<file path="config.mk">
export PLATFORM = asap7
export DESIGN_NAME = matmul_apb_master_flat
export DESIGN_NICKNAME = d
export VERILOG_FILES = /design/src/rtl/matmul_apb_master_pkg.sv /design/src/rtl/matmul_apb_master_if.sv /design/src/rtl/matmul_apb_master.sv /design/src/flat_wrapper.sv
export SDC_FILE = /design/constraint.sdc
export NUM_CORES = 1
export LEC_CHECK = 0
export BUFFER_PORTS_ARGS = -buffer_cell BUFx4_ASAP7_75t_R
export CORE_MARGIN = 1
export CORE_UTILIZATION = 50
export CORNER = BC
export CTS_CLUSTER_SIZE = 10
export DETAILED_ROUTE_END_ITERATION = 7
export GPL_ROUTABILITY_DRIVEN = 0
export PLACE_DENSITY = 0.93
export SKIP_LAST_GASP = 1
export SLEW_MARGIN = 20
export SYNTH_ARGS = -nofsm -noshare
export SYNTH_HDL_FRONTEND = slang
export SYNTH_SLANG_ARGS = --single-unit
export TNS_END_PERCENT = 100
</file>
<file path="constraint.sdc">
# times in ps, capacitances in fF
create_clock -name clk_i -period 220 [get_ports clk_i]
set_clock_uncertainty 20 [all_clocks]
set_input_delay 22 -clock clk_i [delete_from_list [all_inputs] [get_ports clk_i]]
set_output_delay 22 -clock clk_i [all_outputs]
set_load 10 [all_outputs]
</file>
<file path="src/rtl/matmul_apb_master_pkg.sv">
// -----------------------------------------------------------------------------
// matmul_apb_master_pkg
// Purpose : Shared constants for the matmul APB initiator. This package holds
//           the default bus geometry used by the matmul target and the FSM
//           state encoding of the initiator.
// Contents: - BUS_WIDTH_DEF / ADDR_WIDTH_DEF / MAX_DIM_DEF : bus geometry
//           - TIMEOUT_CYCLES_DEF : default pready wait limit
//           - ST_IDLE / ST_SETUP / ST_ACCESS / ST_RESP : 2-bit FSM states
//           - strb_mask() : drops strobes for reads
// -----------------------------------------------------------------------------
package matmul_apb_master_pkg;

  localparam int BUS_WIDTH_DEF      = 32;
  localparam int ADDR_WIDTH_DEF     = 16;
  localparam int MAX_DIM_DEF        = 4;
  localparam int TIMEOUT_CYCLES_DEF = 16;

  localparam logic [1:0] ST_IDLE   = 2'd0;
  localparam logic [1:0] ST_SETUP  = 2'd1;
  localparam logic [1:0] ST_ACCESS = 2'd2;
  localparam logic [1:0] ST_RESP   = 2'd3;

  // APB requires pstrb to be all-zero on read transfers.
  function automatic logic [MAX_DIM_DEF-1:0] strb_mask(
    input logic                   write,
    input logic [MAX_DIM_DEF-1:0] strb
  );
    return write ? strb : '0;
  endfunction

endpackage

</file>
<file path="src/rtl/matmul_apb_master_if.sv">
// -----------------------------------------------------------------------------
// matmul_apb_master_if
// Purpose : Bundles the command channel, response channel and APB bus of the
//           matmul APB initiator. Signal suffixes (_i/_o) are given from the
//           initiator's point of view.
// Modports: master - the initiator (matmul_apb_master)
//           slave  - the environment: command source, response sink and
//                    APB target
// Signals : cmd_*  valid/ready command request
//           rsp_*  valid/ready response (rdata, err, timeout)
//           p*     APB psel/penable/pwrite/pstrb/pwdata/paddr/pready/
//                  pslverr/prdata
// -----------------------------------------------------------------------------
interface matmul_apb_master_if
  import matmul_apb_master_pkg::*;
#(
  parameter int BUS_WIDTH  = BUS_WIDTH_DEF,
  parameter int ADDR_WIDTH = ADDR_WIDTH_DEF,
  parameter int MAX_DIM    = MAX_DIM_DEF
);

  // Command channel
  logic                  cmd_valid_i;
  logic                  cmd_ready_o;
  logic                  cmd_write_i;
  logic [ADDR_WIDTH-1:0] cmd_addr_i;
  logic [BUS_WIDTH-1:0]  cmd_wdata_i;
  logic [MAX_DIM-1:0]    cmd_strb_i;

  // Response channel
  logic                  rsp_valid_o;
  logic                  rsp_ready_i;
  logic [BUS_WIDTH-1:0]  rsp_rdata_o;
  logic                  rsp_err_o;
  logic                  rsp_timeout_o;

  // APB
  logic                  psel_o;
  logic                  penable_o;
  logic                  pwrite_o;
  logic [MAX_DIM-1:0]    pstrb_o;
  logic [BUS_WIDTH-1:0]  pwdata_o;
  logic [ADDR_WIDTH-1:0] paddr_o;
  logic                  pready_i;
  logic                  pslverr_i;
  logic [BUS_WIDTH-1:0]  prdata_i;

  modport master (
    input  cmd_valid_i, cmd_write_i, cmd_addr_i, cmd_wdata_i, cmd_strb_i,
    output cmd_ready_o,
    input  rsp_ready_i,
    output rsp_valid_o, rsp_rdata_o, rsp_err_o, rsp_timeout_o,
    output psel_o, penable_o, pwrite_o, pstrb_o, pwdata_o, paddr_o,
    input  pready_i, pslverr_i, prdata_i
  );

  modport slave (
    output cmd_valid_i, cmd_write_i, cmd_addr_i, cmd_wdata_i, cmd_strb_i,
    input  cmd_ready_o,
    output rsp_ready_i,
    input  rsp_valid_o, rsp_rdata_o, rsp_err_o, rsp_timeout_o,
    input  psel_o, penable_o, pwrite_o, pstrb_o, pwdata_o, paddr_o,
    output pready_i, pslverr_i, prdata_i
  );

endinterface

</file>
<file path="src/rtl/matmul_apb_master.sv">
// -----------------------------------------------------------------------------
// matmul_apb_master
// Purpose : APB initiator driving the matmul accelerator's APB target. Takes
//           one command at a time, runs a SETUP->ACCESS transfer (with wait
//           states and a pready timeout) and returns read data plus
//           error/timeout status on a response channel.
// Ports   : clk_i   - clock, rising edge
//           rst_ni  - asynchronous active-low reset
//           bus     - matmul_apb_master_if.master (command, response, APB)
//           busy_o  - high whenever the FSM is not IDLE
// Notes   : All bus and response outputs are decoded from the state, so they
//           read 0 in reset and outside the phase that owns them; the captured
//           command/response payload registers therefore need no reset.
// -----------------------------------------------------------------------------
module matmul_apb_master
  import matmul_apb_master_pkg::*;
#(
  parameter int BUS_WIDTH      = BUS_WIDTH_DEF,
  parameter int ADDR_WIDTH     = ADDR_WIDTH_DEF,
  parameter int MAX_DIM        = MAX_DIM_DEF,
  parameter int TIMEOUT_CYCLES = TIMEOUT_CYCLES_DEF
) (
  input  logic                clk_i,
  input  logic                rst_ni,
  matmul_apb_master_if.master bus,
  output logic                busy_o
);

  localparam int                CNT_W   = $clog2(TIMEOUT_CYCLES + 1);
  localparam logic [CNT_W-1:0] CNT_ONE = CNT_W'(1);
  localparam logic [CNT_W-1:0] CNT_MAX = CNT_W'(TIMEOUT_CYCLES);

  // Control state
  logic [1:0]            state_q, state_d;
  logic [CNT_W-1:0]      cnt_q, cnt_d;

  // Captured command
  logic                  write_q, write_d;
  logic [ADDR_WIDTH-1:0] addr_q, addr_d;
  logic [BUS_WIDTH-1:0]  wdata_q, wdata_d;
  logic [MAX_DIM-1:0]    strb_q, strb_d;

  // Captured response
  logic [BUS_WIDTH-1:0]  rdata_q, rdata_d;
  logic                  err_q, err_d;
  logic                  tmo_q, tmo_d;

  logic                  in_xfer;
  logic                  in_resp;

  // ---------------------------------------------------------------------------
  // Next-state logic
  // ---------------------------------------------------------------------------
  always_comb begin
    state_d = state_q;
    cnt_d   = cnt_q;
    write_d = write_q;
    addr_d  = addr_q;
    wdata_d = wdata_q;
    strb_d  = strb_q;
    rdata_d = rdata_q;
    err_d   = err_q;
    tmo_d   = tmo_q;

    case (state_q)
      ST_IDLE: begin
        if (bus.cmd_valid_i) begin
          write_d = bus.cmd_write_i;
          addr_d  = bus.cmd_addr_i;
          // Reads carry neither data nor strobes onto the bus.
          wdata_d = bus.cmd_write_i ? bus.cmd_wdata_i : '0;
          strb_d  = bus.cmd_write_i ? bus.cmd_strb_i  : '0;
          state_d = ST_SETUP;
        end
      end

      ST_SETUP: begin
        cnt_d   = CNT_ONE;
        state_d = ST_ACCESS;
      end

      ST_ACCESS: begin
        if (bus.pready_i) begin
          // An erroring read returns no data.
          rdata_d = (!write_q && !bus.pslverr_i) ? bus.prdata_i : '0;
          err_d   = bus.pslverr_i;
          tmo_d   = 1'b0;
          state_d = ST_RESP;
        end else if (cnt_q == CNT_MAX) begin
          rdata_d = '0;
          err_d   = 1'b0;
          tmo_d   = 1'b1;
          state_d = ST_RESP;
        end else begin
          cnt_d = cnt_q + CNT_ONE;
        end
      end

      ST_RESP: begin
        if (bus.rsp_ready_i) begin
          state_d = ST_IDLE;
        end
      end

      default: state_d = ST_IDLE;
    endcase
  end

  // ---------------------------------------------------------------------------
  // Registers
  // ---------------------------------------------------------------------------
  always_ff @(posedge clk_i or negedge rst_ni) begin
    if (!rst_ni) begin
      state_q <= ST_IDLE;
      cnt_q   <= '0;
    end else begin
      state_q <= state_d;
      cnt_q   <= cnt_d;
    end
  end

  always_ff @(posedge clk_i) begin
    write_q <= write_d;
    addr_q  <= addr_d;
    wdata_q <= wdata_d;
    strb_q  <= strb_d;
    rdata_q <= rdata_d;
    err_q   <= err_d;
    tmo_q   <= tmo_d;
  end

  // ---------------------------------------------------------------------------
  // Output decode
  // ---------------------------------------------------------------------------
  assign in_xfer = (state_q == ST_SETUP) || (state_q == ST_ACCESS);
  assign in_resp = (state_q == ST_RESP);

  assign bus.cmd_ready_o   = (state_q == ST_IDLE);
  assign busy_o            = (state_q != ST_IDLE);

  assign bus.psel_o        = in_xfer;
  assign bus.penable_o     = (state_q == ST_ACCESS);
  assign bus.pwrite_o      = in_xfer & write_q;
  assign bus.paddr_o       = in_xfer ? addr_q  : '0;
  assign bus.pwdata_o      = in_xfer ? wdata_q : '0;
  assign bus.pstrb_o       = in_xfer ? strb_q  : '0;

  assign bus.rsp_valid_o   = in_resp;
  assign bus.rsp_rdata_o   = in_resp ? rdata_q : '0;
  assign bus.rsp_err_o     = in_resp & err_q;
  assign bus.rsp_timeout_o = in_resp & tmo_q;

endmodule
</file>
<file path="src/flat_wrapper.sv">
// flat-port wrapper written by rule: the top's interface ports become plain ports
module matmul_apb_master_flat import matmul_apb_master_pkg::*;
#(
  parameter int BUS_WIDTH      = BUS_WIDTH_DEF,
  parameter int ADDR_WIDTH     = ADDR_WIDTH_DEF,
  parameter int MAX_DIM        = MAX_DIM_DEF,
  parameter int TIMEOUT_CYCLES = TIMEOUT_CYCLES_DEF
)
  (clk_i, rst_ni, busy_o, bus_cmd_valid_i, bus_cmd_write_i, bus_cmd_addr_i, bus_cmd_wdata_i, bus_cmd_strb_i, bus_cmd_ready_o, bus_rsp_ready_i, bus_rsp_valid_o, bus_rsp_rdata_o, bus_rsp_err_o, bus_rsp_timeout_o, bus_psel_o, bus_penable_o, bus_pwrite_o, bus_pstrb_o, bus_pwdata_o, bus_paddr_o, bus_pready_i, bus_pslverr_i, bus_prdata_i);
  matmul_apb_master_if #(.BUS_WIDTH(BUS_WIDTH), .ADDR_WIDTH(ADDR_WIDTH), .MAX_DIM(MAX_DIM)) bus_i ();
  input  logic clk_i;
  input  logic rst_ni;
  output logic busy_o;
  input wire logic [$bits(bus_i.cmd_valid_i)-1:0] bus_cmd_valid_i;
  input wire logic [$bits(bus_i.cmd_write_i)-1:0] bus_cmd_write_i;
  input wire logic [$bits(bus_i.cmd_addr_i)-1:0] bus_cmd_addr_i;
  input wire logic [$bits(bus_i.cmd_wdata_i)-1:0] bus_cmd_wdata_i;
  input wire logic [$bits(bus_i.cmd_strb_i)-1:0] bus_cmd_strb_i;
  output wire logic [$bits(bus_i.cmd_ready_o)-1:0] bus_cmd_ready_o;
  input wire logic [$bits(bus_i.rsp_ready_i)-1:0] bus_rsp_ready_i;
  output wire logic [$bits(bus_i.rsp_valid_o)-1:0] bus_rsp_valid_o;
  output wire logic [$bits(bus_i.rsp_rdata_o)-1:0] bus_rsp_rdata_o;
  output wire logic [$bits(bus_i.rsp_err_o)-1:0] bus_rsp_err_o;
  output wire logic [$bits(bus_i.rsp_timeout_o)-1:0] bus_rsp_timeout_o;
  output wire logic [$bits(bus_i.psel_o)-1:0] bus_psel_o;
  output wire logic [$bits(bus_i.penable_o)-1:0] bus_penable_o;
  output wire logic [$bits(bus_i.pwrite_o)-1:0] bus_pwrite_o;
  output wire logic [$bits(bus_i.pstrb_o)-1:0] bus_pstrb_o;
  output wire logic [$bits(bus_i.pwdata_o)-1:0] bus_pwdata_o;
  output wire logic [$bits(bus_i.paddr_o)-1:0] bus_paddr_o;
  input wire logic [$bits(bus_i.pready_i)-1:0] bus_pready_i;
  input wire logic [$bits(bus_i.pslverr_i)-1:0] bus_pslverr_i;
  input wire logic [$bits(bus_i.prdata_i)-1:0] bus_prdata_i;
  assign bus_i.cmd_valid_i = bus_cmd_valid_i;
  assign bus_i.cmd_write_i = bus_cmd_write_i;
  assign bus_i.cmd_addr_i = bus_cmd_addr_i;
  assign bus_i.cmd_wdata_i = bus_cmd_wdata_i;
  assign bus_i.cmd_strb_i = bus_cmd_strb_i;
  assign bus_cmd_ready_o = bus_i.cmd_ready_o;
  assign bus_i.rsp_ready_i = bus_rsp_ready_i;
  assign bus_rsp_valid_o = bus_i.rsp_valid_o;
  assign bus_rsp_rdata_o = bus_i.rsp_rdata_o;
  assign bus_rsp_err_o = bus_i.rsp_err_o;
  assign bus_rsp_timeout_o = bus_i.rsp_timeout_o;
  assign bus_psel_o = bus_i.psel_o;
  assign bus_penable_o = bus_i.penable_o;
  assign bus_pwrite_o = bus_i.pwrite_o;
  assign bus_pstrb_o = bus_i.pstrb_o;
  assign bus_pwdata_o = bus_i.pwdata_o;
  assign bus_paddr_o = bus_i.paddr_o;
  assign bus_i.pready_i = bus_pready_i;
  assign bus_i.pslverr_i = bus_pslverr_i;
  assign bus_i.prdata_i = bus_prdata_i;
  matmul_apb_master #(.BUS_WIDTH(BUS_WIDTH), .ADDR_WIDTH(ADDR_WIDTH), .MAX_DIM(MAX_DIM), .TIMEOUT_CYCLES(TIMEOUT_CYCLES)) u_core (.clk_i(clk_i), .rst_ni(rst_ni), .bus(bus_i), .busy_o(busy_o));
endmodule
</file>
-- Word-level counts from Yosys, hierarchy flattened
Index checks and enable logic that the tools add are counted.
- add/subtract/negate cells: 1
- multiply operators: 0
- div/mod/pow operators: 0
- order comparisons: 0
- eq/ne operators: 9
- shift-type cells: 0
- mux-type cells: 18
- bitwise logic cells: 3
- reductions and logical operators: 12
- operators by type and width (operator ; number):
    2-to-1 mux 32 bit ; 5
    2-to-1 mux 16 bit ; 1
    2-to-1 mux 5 bit ; 2
    one-hot mux 5 bit (2 select lines) ; 1
    2-to-1 mux 2 bit ; 4
    != test 2 bit, second input constant ; 4
    one-hot mux 2 bit (4 select lines) ; 1
    AND reduction 3 bit ; 2
    nonzero test 2 bit ; 3
    adder 5 x 1 -> 5 bit, second input constant ; 1
    equality test 5 bit, second input constant ; 1
    equality test 2 bit, second input constant ; 2
    2-to-1 mux 4 bit ; 1
    AND reduction 2 bit ; 2
    AND 1 bit ; 3
    2-to-1 mux 1 bit ; 3
    != test 3 x 1 -> 1 bit, second input constant ; 1
    equality test 2 x 1 -> 1 bit, second input constant ; 1
    logical NOT 1 bit ; 2
    logical NOT 2 bit ; 1
    logical AND 1 bit ; 1
    logical OR 1 bit ; 1
- register bits: 94
- bits in latches: 0
- RAM bits: 0
- bits in read-only memories: 0
- input bits: 91
- output and inout port bits: 92
- logic and storage cells: 52
- memories kept: 0

-- Depth between registers and ports, before layout
Gate-level depths: netlist of run 1.
- word-level depth: 4
- depth in mapped cells: 6
- mapped depth without buffers: 4

-- Worst setup path before layout of run 1
Ideal clock, no wire load.
- path type: register to output
- from: register u_core.state_q[0]
- to: output port bus_paddr_o[10]
- arrival time: 170.6 ps
- data required time: 178.0 ps
- setup slack: 7.4 ps
- cell stages (with the launch flop): 5
- path buffers: 2
- cell sequence: DFFASRHQNx1 > BUFx3 > XNOR2x2 > BUFx3 > NOR2x1
- cells in the longest elaborated chain, start to end: 3
- elaborated cells on any way between the ends: 4
- classes of those cells: 2 x eq/ne; 1 x mux; 1 x reduce/logical
- ends and longest elaborated chain (item ; RTL line ; source):
    from (decl) ; matmul_apb_master.sv:34 ; logic [1:0] state_q, state_d;
    from (signal assigned) ; matmul_apb_master.sv:117 ; state_q <= state_d;
    equality test 2 x 1 -> 1 bit or equality test 2 bit (tied branches) ; matmul_apb_master.sv:135 ; assign in_xfer = (state_q == ST_SETUP) || (state_q == ST_ACCESS);
    logical OR 1 bit (*) ; matmul_apb_master.sv:135 ;
    2-to-1 mux 16 bit (*) ; matmul_apb_master.sv:144 ; assign bus.paddr_o = in_xfer ? addr_q : '0;
    to (decl) ; flat_wrapper.sv:30 ; output wire logic [$bits(bus_i.paddr_o)-1:0] bus_paddr_o;
Every way passes the cells marked *; elsewhere a longest branch is shown, timed or not.

-- Final worst setup path of run 1
- from: register u_core.state_q[1]
- to: output port bus_rsp_rdata_o[27]
- cells in the longest elaborated chain, start to end: 2
- ends and longest elaborated chain (item ; RTL line ; source):
    equality test 2 bit ; matmul_apb_master.sv:136 ; assign in_resp = (state_q == ST_RESP);
    2-to-1 mux 32 bit ; matmul_apb_master.sv:149 ; assign bus.rsp_rdata_o = in_resp ? rdata_q : '0;
    to (decl) ; flat_wrapper.sv:22 ; output wire logic [$bits(bus_i.rsp_rdata_o)-1:0] bus_rsp_rdata_o;
Every way passes these cells.

==> reports/metrics.cfg, run 1 <==
[status]
status = complete, but fails checks
violations = negative setup slack

[synthesis]
postSynthAreaPerCell_sq_um = 0.124
synth_area_sq_um = 63.5
synth_sequential_area_ratio_pct = 44.2
ys.warnings.count = 1
yosysUniqueCellTypes = 35
ys_seq_elements = 94
syn_inst = 512

[route]
drt_iter0_drc = 149
via_per_inst = 6.47
wl_per_cell_um = 2.18
vias = 6577
wl_mm = 2.22
drtPass1Iterations = 4
ant_nets = 0
drcViolationCount = 0

[worst_hold_path]
hp-class = input pin to flip-flop

[clock_network]
clk_latency_ps = 50
clockBufferDepth = 2
htree_levels = 3
clkSlewWorstSetupHoldPaths_ps = 23
cts-buffers-inserted = 9
root_buffer = BUFx4
cts_sinks = 94
cts_tree = done

[power_and_ir_drop]
p_int_mw = 2.48
p_sw_mw = 2.12
combPwrFrac_pct = 63.9
p_clk_share_pct = 9.0
power.total_mw = 4.60
sequentialPowerShare_pct = 27.1
power_density_nw_per_um2 = 43100
switching_share_pct = 46.2
vdd_drop_max_uv = 33600
leakagePower_nw = 72.3

[global_route]
overflow = 0
grt_pass1_wl_mm = 2.91
grt_max_degree = 43
grt.total_usage_pct = 12.9
grt_pass1_vias = 6003

[timing]
fin_crit_ps = 254
tightest_slew_ps = 67.9
rsz0062_at_grt = yes
max_freq_mhz = 3940
whs_ps = 3.17
finalSetupViolCount = 93
layout_setup_ws_ps = -33.6
max_slew_margin_pct = 78.8
slew_viol_final = 0
finalHoldViolCount = 0
finalCritPeriodShare_pct = 115

[final_layout]
nNetsFinal = 1021
drive_gt1_share_pct = 59.1
instances_no_fill = 1017
fin_area_sq_um = 107
fillers = 360
area_growth_pct = 68.0
antenna_cells = 0

[worst_setup_path]
cp_slowest_cell = DFFASRHQNx1
critPathArrivalTime_ps = 212
max_stage_delay_ps = 54
cp_max_fo = 36
cp-end-kind = output port
required_ps = 178
critPathKind = flip-flop to output port
worstPathCellList = BUFx3 -> NOR2x1 -> BUFx10 -> AND2x2 -> BUFx4
start_kind = flip-flop

[die]
dieArea_sq_um = 176
row_count = 41
die_width_um = 13.3
dieHeight_um = 13.3
start_util_pct = 51.0
io-pin-count = 183
core_area_sq_um = 124

[placement]
placed_cells = 758
dpl_cell_area_sq_um = 82.7
io_buffers = 182
dp_hpwl_mm = 1.11

[job]
cap_violations = 0

==> per-layer routing <==
metal / track usage, % / share of wire, % / vias up / routed length [um]
M6: 0 / 0 / 0 / 0
M7: 0 / 0 / - / 0
M3: 28.6 / 54 / 556 / 1200
M1: - / - / 2478 / -
M2: 23.1 / 28 / 3382 / 628
M5: 7.16 / 7.9 / 2 / 174
M4: 4.18 / 9.4 / 159 / 208
==> cells in the mapped netlist (all sizes together) <==
master / count / share of area, %
OAI21: 3 / 0.55
TIEHI: 1 / 0.069
AND4: 32 / 5.2
AO32: 6 / 1.1
INV: 81 / 5.6
OR3: 4 / 0.55
NOR2: 71 / 9.8
AO21: 87 / 13
AND2: 38 / 5.5
BUF: 40 / 6.1
AND3: 39 / 5.4
OR5: 1 / 0.18
NAND2: 3 / 0.60
OR4: 2 / 0.32
XNOR2: 1 / 0.25
OR2: 2 / 0.32
NAND3: 1 / 0.25
AOI22: 2 / 0.46
DFFHQN: 87 / 40
OA21: 1 / 0.16
DFFASRHQN: 7 / 4.2
AO31: 1 / 0.37
AOI21: 2 / 0.37
==> critical path, delay by kind of cell (launching register included) <==
kind / cells / cell delay (ps)
simple gates: 2 / 31
flops: 1 / 54
buf+inv: 3 / 66
==> kinds of logic (layout without fill, tap and decap cells) <==
| logic type | after synthesis | count (layout) | share of synthesized area [%] |
|---|---|---|---|
| other | 1 | 7 | 0.0689 |
| and+or+nand+nor | 193 | 193 | 28.1 |
| DFF | 94 | 94 | 44.2 |
| xor gates and xnor gates | 1 | 1 | 0.253 |
| AOI/OAI and AO/OA | 102 | 102 | 15.7 |
| buffers and inverters | 121 | 538 | 11.7 |
==> metrics by stage <==
stage	TNS (ps)	worst slack (ps)	utilization, %
CTS	-1900	-23.8	78.3
detailed placement	0	20.4	66.5
finish	-2364	-33.6	85.8
floorplan	0	7.44	-
global placement	0	23.0	66.5
global route	-2917	-37.1	85.8
==> layout make-up <==
| class | instances | area (sq um) | share of cell area, % |
|---|---|---|---|
| Timing Repair Buffer | 441 | 41.7 | 39.1 |
| Multi-Input combinational cell | 296 | 28.8 | 27.0 |
| Sequential cell | 94 | 28.0 | 26.3 |
| Inverter | 81 | 3.60 | 3.38 |
| Tap cell | 82 | 2.39 | 2.24 |
| Clock buffer | 14 | 1.69 | 1.59 |
| Tie cell | 7 | 0.306 | 0.287 |
| Clock inverter | 2 | 0.146 | 0.137 |
==> sequential cells by signal, indices dropped and copies added, names as in the netlist <==
name            cells
u_core.addr_q      16
u_core.write_q      1
u_core.err_q        1
u_core.rdata_q     32
u_core.state_q      2
u_core.wdata_q     32
u_core.cnt_q        5
u_core.tmo_q        1
u_core.strb_q       4
==> placed cells by master, fill, tap and decap left out, types with 13 or more instances in the layout <==
| master | n |
|---|---|
| AO21x2 | 30 |
| AND3x1 | 37 |
| NOR2x2 | 14 |
| BUFx3 | 13 |
| BUFx2 | 233 |
| BUFx4 | 133 |
| AND2x2 | 36 |
| AND4x1 | 30 |
| BUFx6f | 59 |
| AO21x1 | 57 |
| DFFHQNx1 | 87 |
| INVx1 | 79 |
| NOR2x1 | 57 |
==> worst paths after layout <==
path	start	endpoint	slack, ps	cells after the start
hold reg to reg	u_core.rdata_q[10]	u_core.rdata_q[10]	27	2
hold / removal	bus_prdata_i[21]	u_core.rdata_q[21]	3	5
setup / recovery	u_core.state_q[1]	bus_rsp_rdata_o[27]	-34	5
setup reg to reg	u_core.state_q[1]	u_core.cnt_q[1]	-1	8
max in group asynchronous	rst_ni	u_core.state_q[0]	158	6
min in group asynchronous	rst_ni	u_core.cnt_q[1]	7	6
==> power by group through the flow <==
| stage | Clock, mW | Combinational, mW | Sequential, mW |
|---|---|---|---|
| CTS | 0.408 | 2.56 | 1.22 |
| detailed placement | 0 | 2.31 | 1.24 |
| global route | 0.431 | 3.00 | 1.26 |
| global placement | 0 | 2.29 | 1.24 |
| finish | 0.413 | 2.94 | 1.25 |
| floorplan | 0 | 1.81 | 1.23 |
==> repair_timing <==
action                                 CTS  global route
endpoints found under the hold margin   98            43
setup endpoints to repair               92           116
resized for setup                       26           118
pin swaps                                2             1
setup buffers                            7             5
hold buffers                           158            74
Note: power is estimated with default switching activity, not from simulation.
==> run 2, diff against run 1 <==
--- a/config.mk
+++ b/config.mk
@@ -9,6 +9,7 @@
 export CORE_MARGIN = 1
 export CORE_UTILIZATION = 50
 export CORNER = BC
+export CTS_BUF_LIST = BUFx8_ASAP7_75t_R
 export CTS_CLUSTER_SIZE = 10
 export DETAILED_ROUTE_END_ITERATION = 7
 export GPL_ROUTABILITY_DRIVEN = 0
==> run 2 against run 1 <==
Compared with the run above: non-clock buffer count fell by 44; sequential share of layout area fell by 0.62 points; first-iteration DRC count rose by 30%; power rose by 8.3%; routed wire length rose by 9.7%; the run still ends with negative setup slack unresolved; die area did not move; largest power group unchanged; core utilization rose by 2.1 points; register-to-register slack got worse by 2 ps; hold slack got worse by 2.4 ps; critical endpoint is now bus_pwdata_o[13].
==> reports/metrics.cfg, run 2 (synthesis gave the netlist of run 1 again) <==
[die]
row_count = 41  ; unchanged
die_width_um = 13.3  ; unchanged
start_util_pct = 51.0  ; unchanged
dieHeight_um = 13.3  ; unchanged
dieArea_sq_um = 176  ; unchanged
core_area_sq_um = 124  ; unchanged
io-pin-count = 183  ; unchanged

[route]
wl_mm = 2.43  ; +9.7%
ant_nets = 0  ; unchanged
vias = 6633  ; +0.85%
drcViolationCount = 0  ; unchanged
wl_per_cell_um = 2.50  ; +15%
drtPass1Iterations = 4  ; unchanged
drt_iter0_drc = 194  ; +30%
via_per_inst = 6.82  ; +5.4%

[final_layout]
area_growth_pct = 72.1
top_regs = u_core.rdata_q: 32 flops, u_core.wdata_q: 32 flops, u_core.addr_q: 16 flops
nNetsFinal = 977  ; -4.3%
layout_common_cells = BUFx2 (172), BUFx6f (95), BUFx4 (90)
final_common_cell = BUFx2
drive_gt1_share_pct = 56.3  ; -2.8 points
utilization_pct = 87.9  ; +2.1 points
fillers = 356  ; -1.1%
antenna_cells = 0  ; unchanged

[worst_setup_path]
start_kind = flip-flop
required_ps = 178  ; about the same
critPathArrivalTime_ps = 197  ; -14 ps
cp_max_fo = 12  ; -67%
cp_slowest_cell = DFFASRHQNx1
crit_top_cell = BUFx6f
cp-end-kind = output port
max_stage_delay_ps = 51  ; -3 ps
worstPathCellList = XNOR2x2 -> BUFx6f -> BUFx12f -> NOR2x1 -> BUFx6f
cpLargestDelayFamily = flip-flops
ff2ff_path_depth = 8  ; unchanged
critPathKind = flip-flop to output port
cp.depth = 5  ; unchanged
critPathBufInv = 3  ; unchanged

[status]
violations = negative setup slack
status = complete, but fails checks

[power_and_ir_drop]
sequentialPowerShare_pct = 25.1  ; -2.0 points
p_sw_mw = 2.23  ; +4.8%
power.total_mw = 4.98  ; +8.3%
p_int_mw = 2.75  ; +11%
power_density_nw_per_um2 = 45600  ; +5.7%
p_clk_share_pct = 9.3  ; +0.3 points
combPwrFrac_pct = 65.5  ; +1.6 points
vdd_drop_max_uv = 36100  ; +7.5%
switching_share_pct = 44.7  ; -1.5 points
leakagePower_nw = 79.3  ; +9.6%

[global_route]
overflow = 0  ; unchanged
grt_pass1_wl_mm = 2.97  ; +1.8%
grt_max_degree = 43  ; unchanged
grt.total_usage_pct = 13.1  ; +0.23 points
grt_pass1_vias = 6010  ; +0.12%

[placement]
io_buffers = 182  ; unchanged
place_ws_ps = 20.4  ; unchanged
dp_hpwl_mm = 1.11  ; unchanged

[timing]
layout_setup_ws_ps = -19.2  ; +14.4 ps
slew_viol_final = 0  ; unchanged
max_freq_mhz = 4180  ; +6.0%
fin_crit_ps = 239  ; -14.4 ps
tightest_slew_ps = 73.2  ; +5.27 ps
max_slew_margin_pct = 77.1  ; -1.6 points
rsz0062_at_grt = yes
finalHoldViolCount = 0  ; unchanged
finalCritPeriodShare_pct = 109  ; -6.5 points
finalSetupViolCount = 108  ; +16%

[clock_network]
htree_levels = 3  ; unchanged
cts_sinks = 94  ; unchanged
cts_tree = done
clockBufferDepth = 2  ; unchanged
clkSlewWorstSetupHoldPaths_ps = 15  ; -8 ps
clk_latency_ps = 42  ; -8 ps
root_buffer = BUFx8
cts-buffers-inserted = 9  ; unchanged

[worst_hold_path]
hp-class = input pin to flip-flop
holdPathStages = 4  ; -1

[job]
cap_violations = 0  ; unchanged

run 2: per-stage QoR:
stage               hold slack, ps  instances  area (sq um)  setup TNS (ps)
floorplan                    -14.9        518          63.7               0
detailed placement            5.57        758          82.7               0
global route                -0.321        973           109           -1770
finish                       0.766        973           109           -1222
global placement              5.41        758          82.7               0
CTS                          -11.6        938          98.1           -1039
run 2: worst reg2reg max path, stage by stage (launching register included):
cell         delay, ps
DFFASRHQNx1         51
BUFx6f              19
BUFx3               15
INVx4                7
AND2x6              20
BUFx6f              17
NAND2x2             15
BUFx12f             19
AO21x2              32
run 2: metal layers:
layer | routed length, um | global-route usage, %
M6 | 0 | 0
M7 | 0 | 0
M5 | 216 | 6.62
M2 | 650 | 23.0
M3 | 1310 | 30.3
M4 | 253 | 3.82
run 2: timing repair:
item,in CTS,in global routing
gates resized for setup,41,225
hold buffers,157,15
setup endpoints to repair,91,120
pin swaps,2,5
endpoints found under the hold margin,96,13
setup buffers,5,14
gates cloned,2,6
run 2: area by class of cell:
| type | instances | area (sq um) | share of cell area [%] |
|---|---|---|---|
| clock inverters | 5 | 0.306 | 0.280 |
| flip-flops and latches | 94 | 28.0 | 25.7 |
| tie cells | 7 | 0.306 | 0.280 |
| multi-input cells | 296 | 29.5 | 27.0 |
| repair buffers | 397 | 43.2 | 39.6 |
| inverters | 81 | 3.59 | 3.28 |
| clock buffers | 11 | 1.92 | 1.76 |
| well taps | 82 | 2.39 | 2.19 |
run 2: worst paths after layout:
path                                    from            endpoint  slack, ps
min                         bus_prdata_i[20]  u_core.rdata_q[20]        0.8
max in group asynchronous             rst_ni   u_core.state_q[1]        158
min in group asynchronous             rst_ni     u_core.cnt_q[1]          9
max reg2reg                u_core.state_q[1]   u_core.rdata_q[7]         -3
max                        u_core.state_q[1]    bus_pwdata_o[13]        -19
min reg2reg                     u_core.tmo_q        u_core.tmo_q         20
run 2: power groups by stage:
| stage | combinational [mW] | clock (mW) | sequential, mW |
|---|---|---|---|
| 3_5_place_dp | 2.31 | 0 | 1.24 |
| 2_1_floorplan | 1.81 | 0 | 1.23 |
| 5_1_grt | 3.32 | 0.482 | 1.26 |
| 4_1_cts | 2.56 | 0.457 | 1.22 |
| 3_3_place_gp | 2.29 | 0 | 1.24 |
| 6_report | 3.26 | 0.465 | 1.25 |
==> run 3, diff against run 2 <==
--- a/config.mk
+++ b/config.mk
@@ -5,6 +5,7 @@
 export SDC_FILE = /design/constraint.sdc
 export NUM_CORES = 1
 export LEC_CHECK = 0
+export ABC_AREA = 1
 export BUFFER_PORTS_ARGS = -buffer_cell BUFx4_ASAP7_75t_R
 export CORE_MARGIN = 1
 export CORE_UTILIZATION = 50
@@ -13,7 +14,7 @@
 export CTS_CLUSTER_SIZE = 10
 export DETAILED_ROUTE_END_ITERATION = 7
 export GPL_ROUTABILITY_DRIVEN = 0
-export PLACE_DENSITY = 0.93
+export PLACE_DENSITY = 0.91
 export SKIP_LAST_GASP = 1
 export SLEW_MARGIN = 20
 export SYNTH_ARGS = -nofsm -noshare
==> run 3 against run 2 <==
Compared with the run above: the flow still finishes with violations (negative setup slack); maximum frequency fell by 6.2%; clock-buffer cell count fell by 2; combinational power rose by 21%; core utilization fell by 2.6 points; critical endpoint is now bus_pwdata_o[24]; die area rose by 13%; register-to-register slack got worse by 3 ps; sequential cell count did not move; hold slack got worse by 0.75 ps; critical path depth rose by 1; first-iteration DRC count fell by 19%; critical path type unchanged.
==> reports/metrics.cfg, run 3 <==
[die]
die_width_um = 14.1  ; +6.2%
io-pin-count = 183  ; unchanged
core_area_sq_um = 143  ; +15%
dieArea_sq_um = 198  ; +13%
dieHeight_um = 14.1  ; +6.2%
row_count = 44  ; +7.3%
start_util_pct = 51.1  ; about the same

[timing]
finalSetupViolCount = 106  ; -1.9%
max_freq_mhz = 3920  ; -6.2%
finalCritPeriodShare_pct = 116  ; +7.1 points
slew_viol_final = 0  ; unchanged
layout_setup_ws_ps = -34.9  ; -15.7 ps
max_slew_margin_pct = 69.4  ; -7.7 points
finalHoldViolCount = 0  ; unchanged
rsz0062_at_grt = yes
fin_crit_ps = 255  ; +15.7 ps
tightest_slew_ps = 97.8  ; +24.6 ps
setup_tns_ps = -2145  ; -923 ps

[worst_setup_path]
critPathKind = flip-flop to output port
cp_max_fo = 6  ; -6
start_kind = flip-flop
cp-end-kind = output port
required_ps = 178  ; about the same
critPathArrivalTime_ps = 213  ; +16 ps

[route]
wl_m2_um = 799  ; +23%
drtPass1Iterations = 5  ; +1
route.m3.wl_mm = 1.36  ; +4.0%
wl_mm = 2.61  ; +7.2%
drcViolationCount = 0  ; unchanged
drt_iter0_drc = 157  ; -19%
via_per_inst = 6.86  ; +0.64%
wl_per_cell_um = 2.56  ; +2.5%
wl_m4_um = 332  ; +31%
ant_nets = 0  ; unchanged
vias = 6984  ; +5.3%

[synthesis]
synth_compound_area_share_pct = 16.8  ; +1.0 points
yosys.area_share.adder_pct = 0  ; unchanged
syn_inst = 559  ; +9.2%
postSynthAreaPerCell_sq_um = 0.131  ; +5.4%
synth_area_sq_um = 73.1  ; +15%
yosys.area_share.simple_pct = 32.9  ; +4.9 points
synth_common_cells = DFFHQNx1 (87), INVx1 (81), NOR2x1 (62)
yosys.area_share.xor_xnor_pct = 0  ; -0.25 points
synth_top_area_share_pct = 34.7  ; -5.2 points
async_flop_share_pct = 7.45  ; unchanged
yosysUniqueCellTypes = 29  ; -17%
synth_comb_area_leader = simple AND/OR/NAND/NOR gates
ys.warnings.count = 1  ; unchanged
post-synth-top-count-cell = DFFHQNx1
synth-main-ff-cell = DFFHQNx1
synth_sequential_area_ratio_pct = 38.4  ; -5.8 points
synthTopCellsByArea = DFFHQNx1 (35%), NAND3x1 (8.1%), NOR2x1 (7.4%), NAND2x1 (6.7%), AO22x1 (6.3%)
ys_seq_elements = 94  ; unchanged
synth_top_area_cell = DFFHQNx1

[status]
status = complete, but fails checks
violations = negative setup slack

[clock_network]
cts_sinks = 94  ; unchanged
htree_levels = 3  ; unchanged
clkSlewWorstSetupHoldPaths_ps = 16  ; about the same
clk_latency_ps = 42  ; about the same
root_buffer = BUFx8
cts_tree = done
clockBufferDepth = 2  ; unchanged
cts-buffers-inserted = 9  ; unchanged

[job]
cap_violations = 0  ; unchanged

[final_layout]
drive_gt1_share_pct = 56.0  ; -0.32 points
top_regs = u_core.rdata_q: 32 flops, u_core.wdata_q: 32 flops, u_core.addr_q: 16 flops
area_growth_pct = 66.9
nNetsFinal = 1016  ; +4.0%
fillers = 435  ; +22%
final_common_cell = BUFx2
antenna_cells = 0  ; unchanged
layout_common_cells = BUFx2 (171), BUFx4 (95), DFFHQNx1 (87)
instances_no_fill = 1018  ; +4.6%

[placement]
dp_hpwl_mm = 1.22  ; +10%
io_buffers = 182  ; unchanged
placed_cells = 815  ; +7.5%
place_ws_ps = 7.66  ; -12.8 ps

[worst_hold_path]
hp-class = input pin to flip-flop

[global_route]
grt_pass1_vias = 6564  ; +9.2%
overflow = 0  ; unchanged
grt_pass1_wl_mm = 3.43  ; +16%
grt.total_usage_pct = 13.8  ; +0.63 points
grt_max_degree = 44  ; +2.3%

[power_and_ir_drop]
power.total_mw = 5.88  ; +18%
power_density_nw_per_um2 = 48200  ; +5.7%
vdd_drop_max_uv = 15300  ; -58%
leakagePower_nw = 85.4  ; +7.7%

-- run 3: critical path, cell delays in order (launching register included) --
cell	delay, ps
DFFASRHQNx1	52
BUFx3	23
NAND2x2	12
AND2x6	25
BUFx12f	17
NOR2x1	12
BUFx6f	19
-- run 3: path summary, 6_finish.rpt --
kind,from,end,slack [ps],depth (start not counted)
worst max-delay path,u_core.state_q[1],bus_pwdata_o[24],-35,6
worst min-delay path,bus_cmd_wdata_i[26],u_core.wdata_q[26],0.01,4
worst max register to register,u_core.state_q[1],u_core.wdata_q[18],-6,8
worst min register to register,u_core.err_q,u_core.err_q,21,1
max in group asynchronous,rst_ni,u_core.cnt_q[4],161,5
min in group asynchronous,rst_ni,u_core.cnt_q[3],5,5
-- run 3: final cells by class --
| type | count | area (sq um) | share of cell area (%) |
|---|---|---|---|
| clock buffer | 9 | 1.57 | 1.29 |
| clock inverter | 7 | 1.09 | 0.897 |
| inverter | 85 | 3.92 | 3.22 |
| multi-input combinational | 336 | 40.8 | 33.4 |
| sequential | 94 | 28.0 | 23.0 |
| tap | 88 | 2.57 | 2.10 |
| tie | 7 | 0.306 | 0.251 |
| timing repair buffer | 392 | 43.7 | 35.8 |
-- run 3: kinds of logic after synthesis --
kind of cell | count (synthesis)
compound gates | 103
buf+inv | 129
flops | 94
other cells | 1
simple gates | 232
-- run 3: repair_timing --
action | CTS | global route
setup endpoints to repair | 89 | 108
pin swaps | 1 | 2
endpoints found under the hold margin | 95 | 2
hold buffers | 169 | 2
gates cloned | 4 | 6
setup buffers | 5 | 1
gates resized for setup | 213 | 103
-- run 3: layer usage --
metal  vias up  track usage, %  share of wire, %
M3         655            30.4                52
M5           2            3.57               4.2
M1        2523               -                 -
M2        3695            26.9                31
M6           0               0                 0
M7           -               0                 0
M4         109            5.67                13
-- run 3: power by group --
group          total (mW)  internal [mW]  switching (mW)
Clock               0.477          0.209           0.268
Sequential           1.47           1.19           0.283
Combinational        3.93           1.65            2.28
Total                5.88           3.05            2.83
-- run 3: stage by stage --
| stage | area (sq um) | utilization (%) | hold slack [ps] |
|---|---|---|---|
| after CTS | 115 | 80.7 | 0.0730 |
| after global placement | 92.3 | 64.6 | 6.13 |
| final | 122 | 85.2 | 0.0117 |
| after global routing | 122 | 85.2 | -0.661 |
| after detailed placement | 92.3 | 64.6 | 6.79 |
| after floorplan | 73.3 | - | -14.9 |
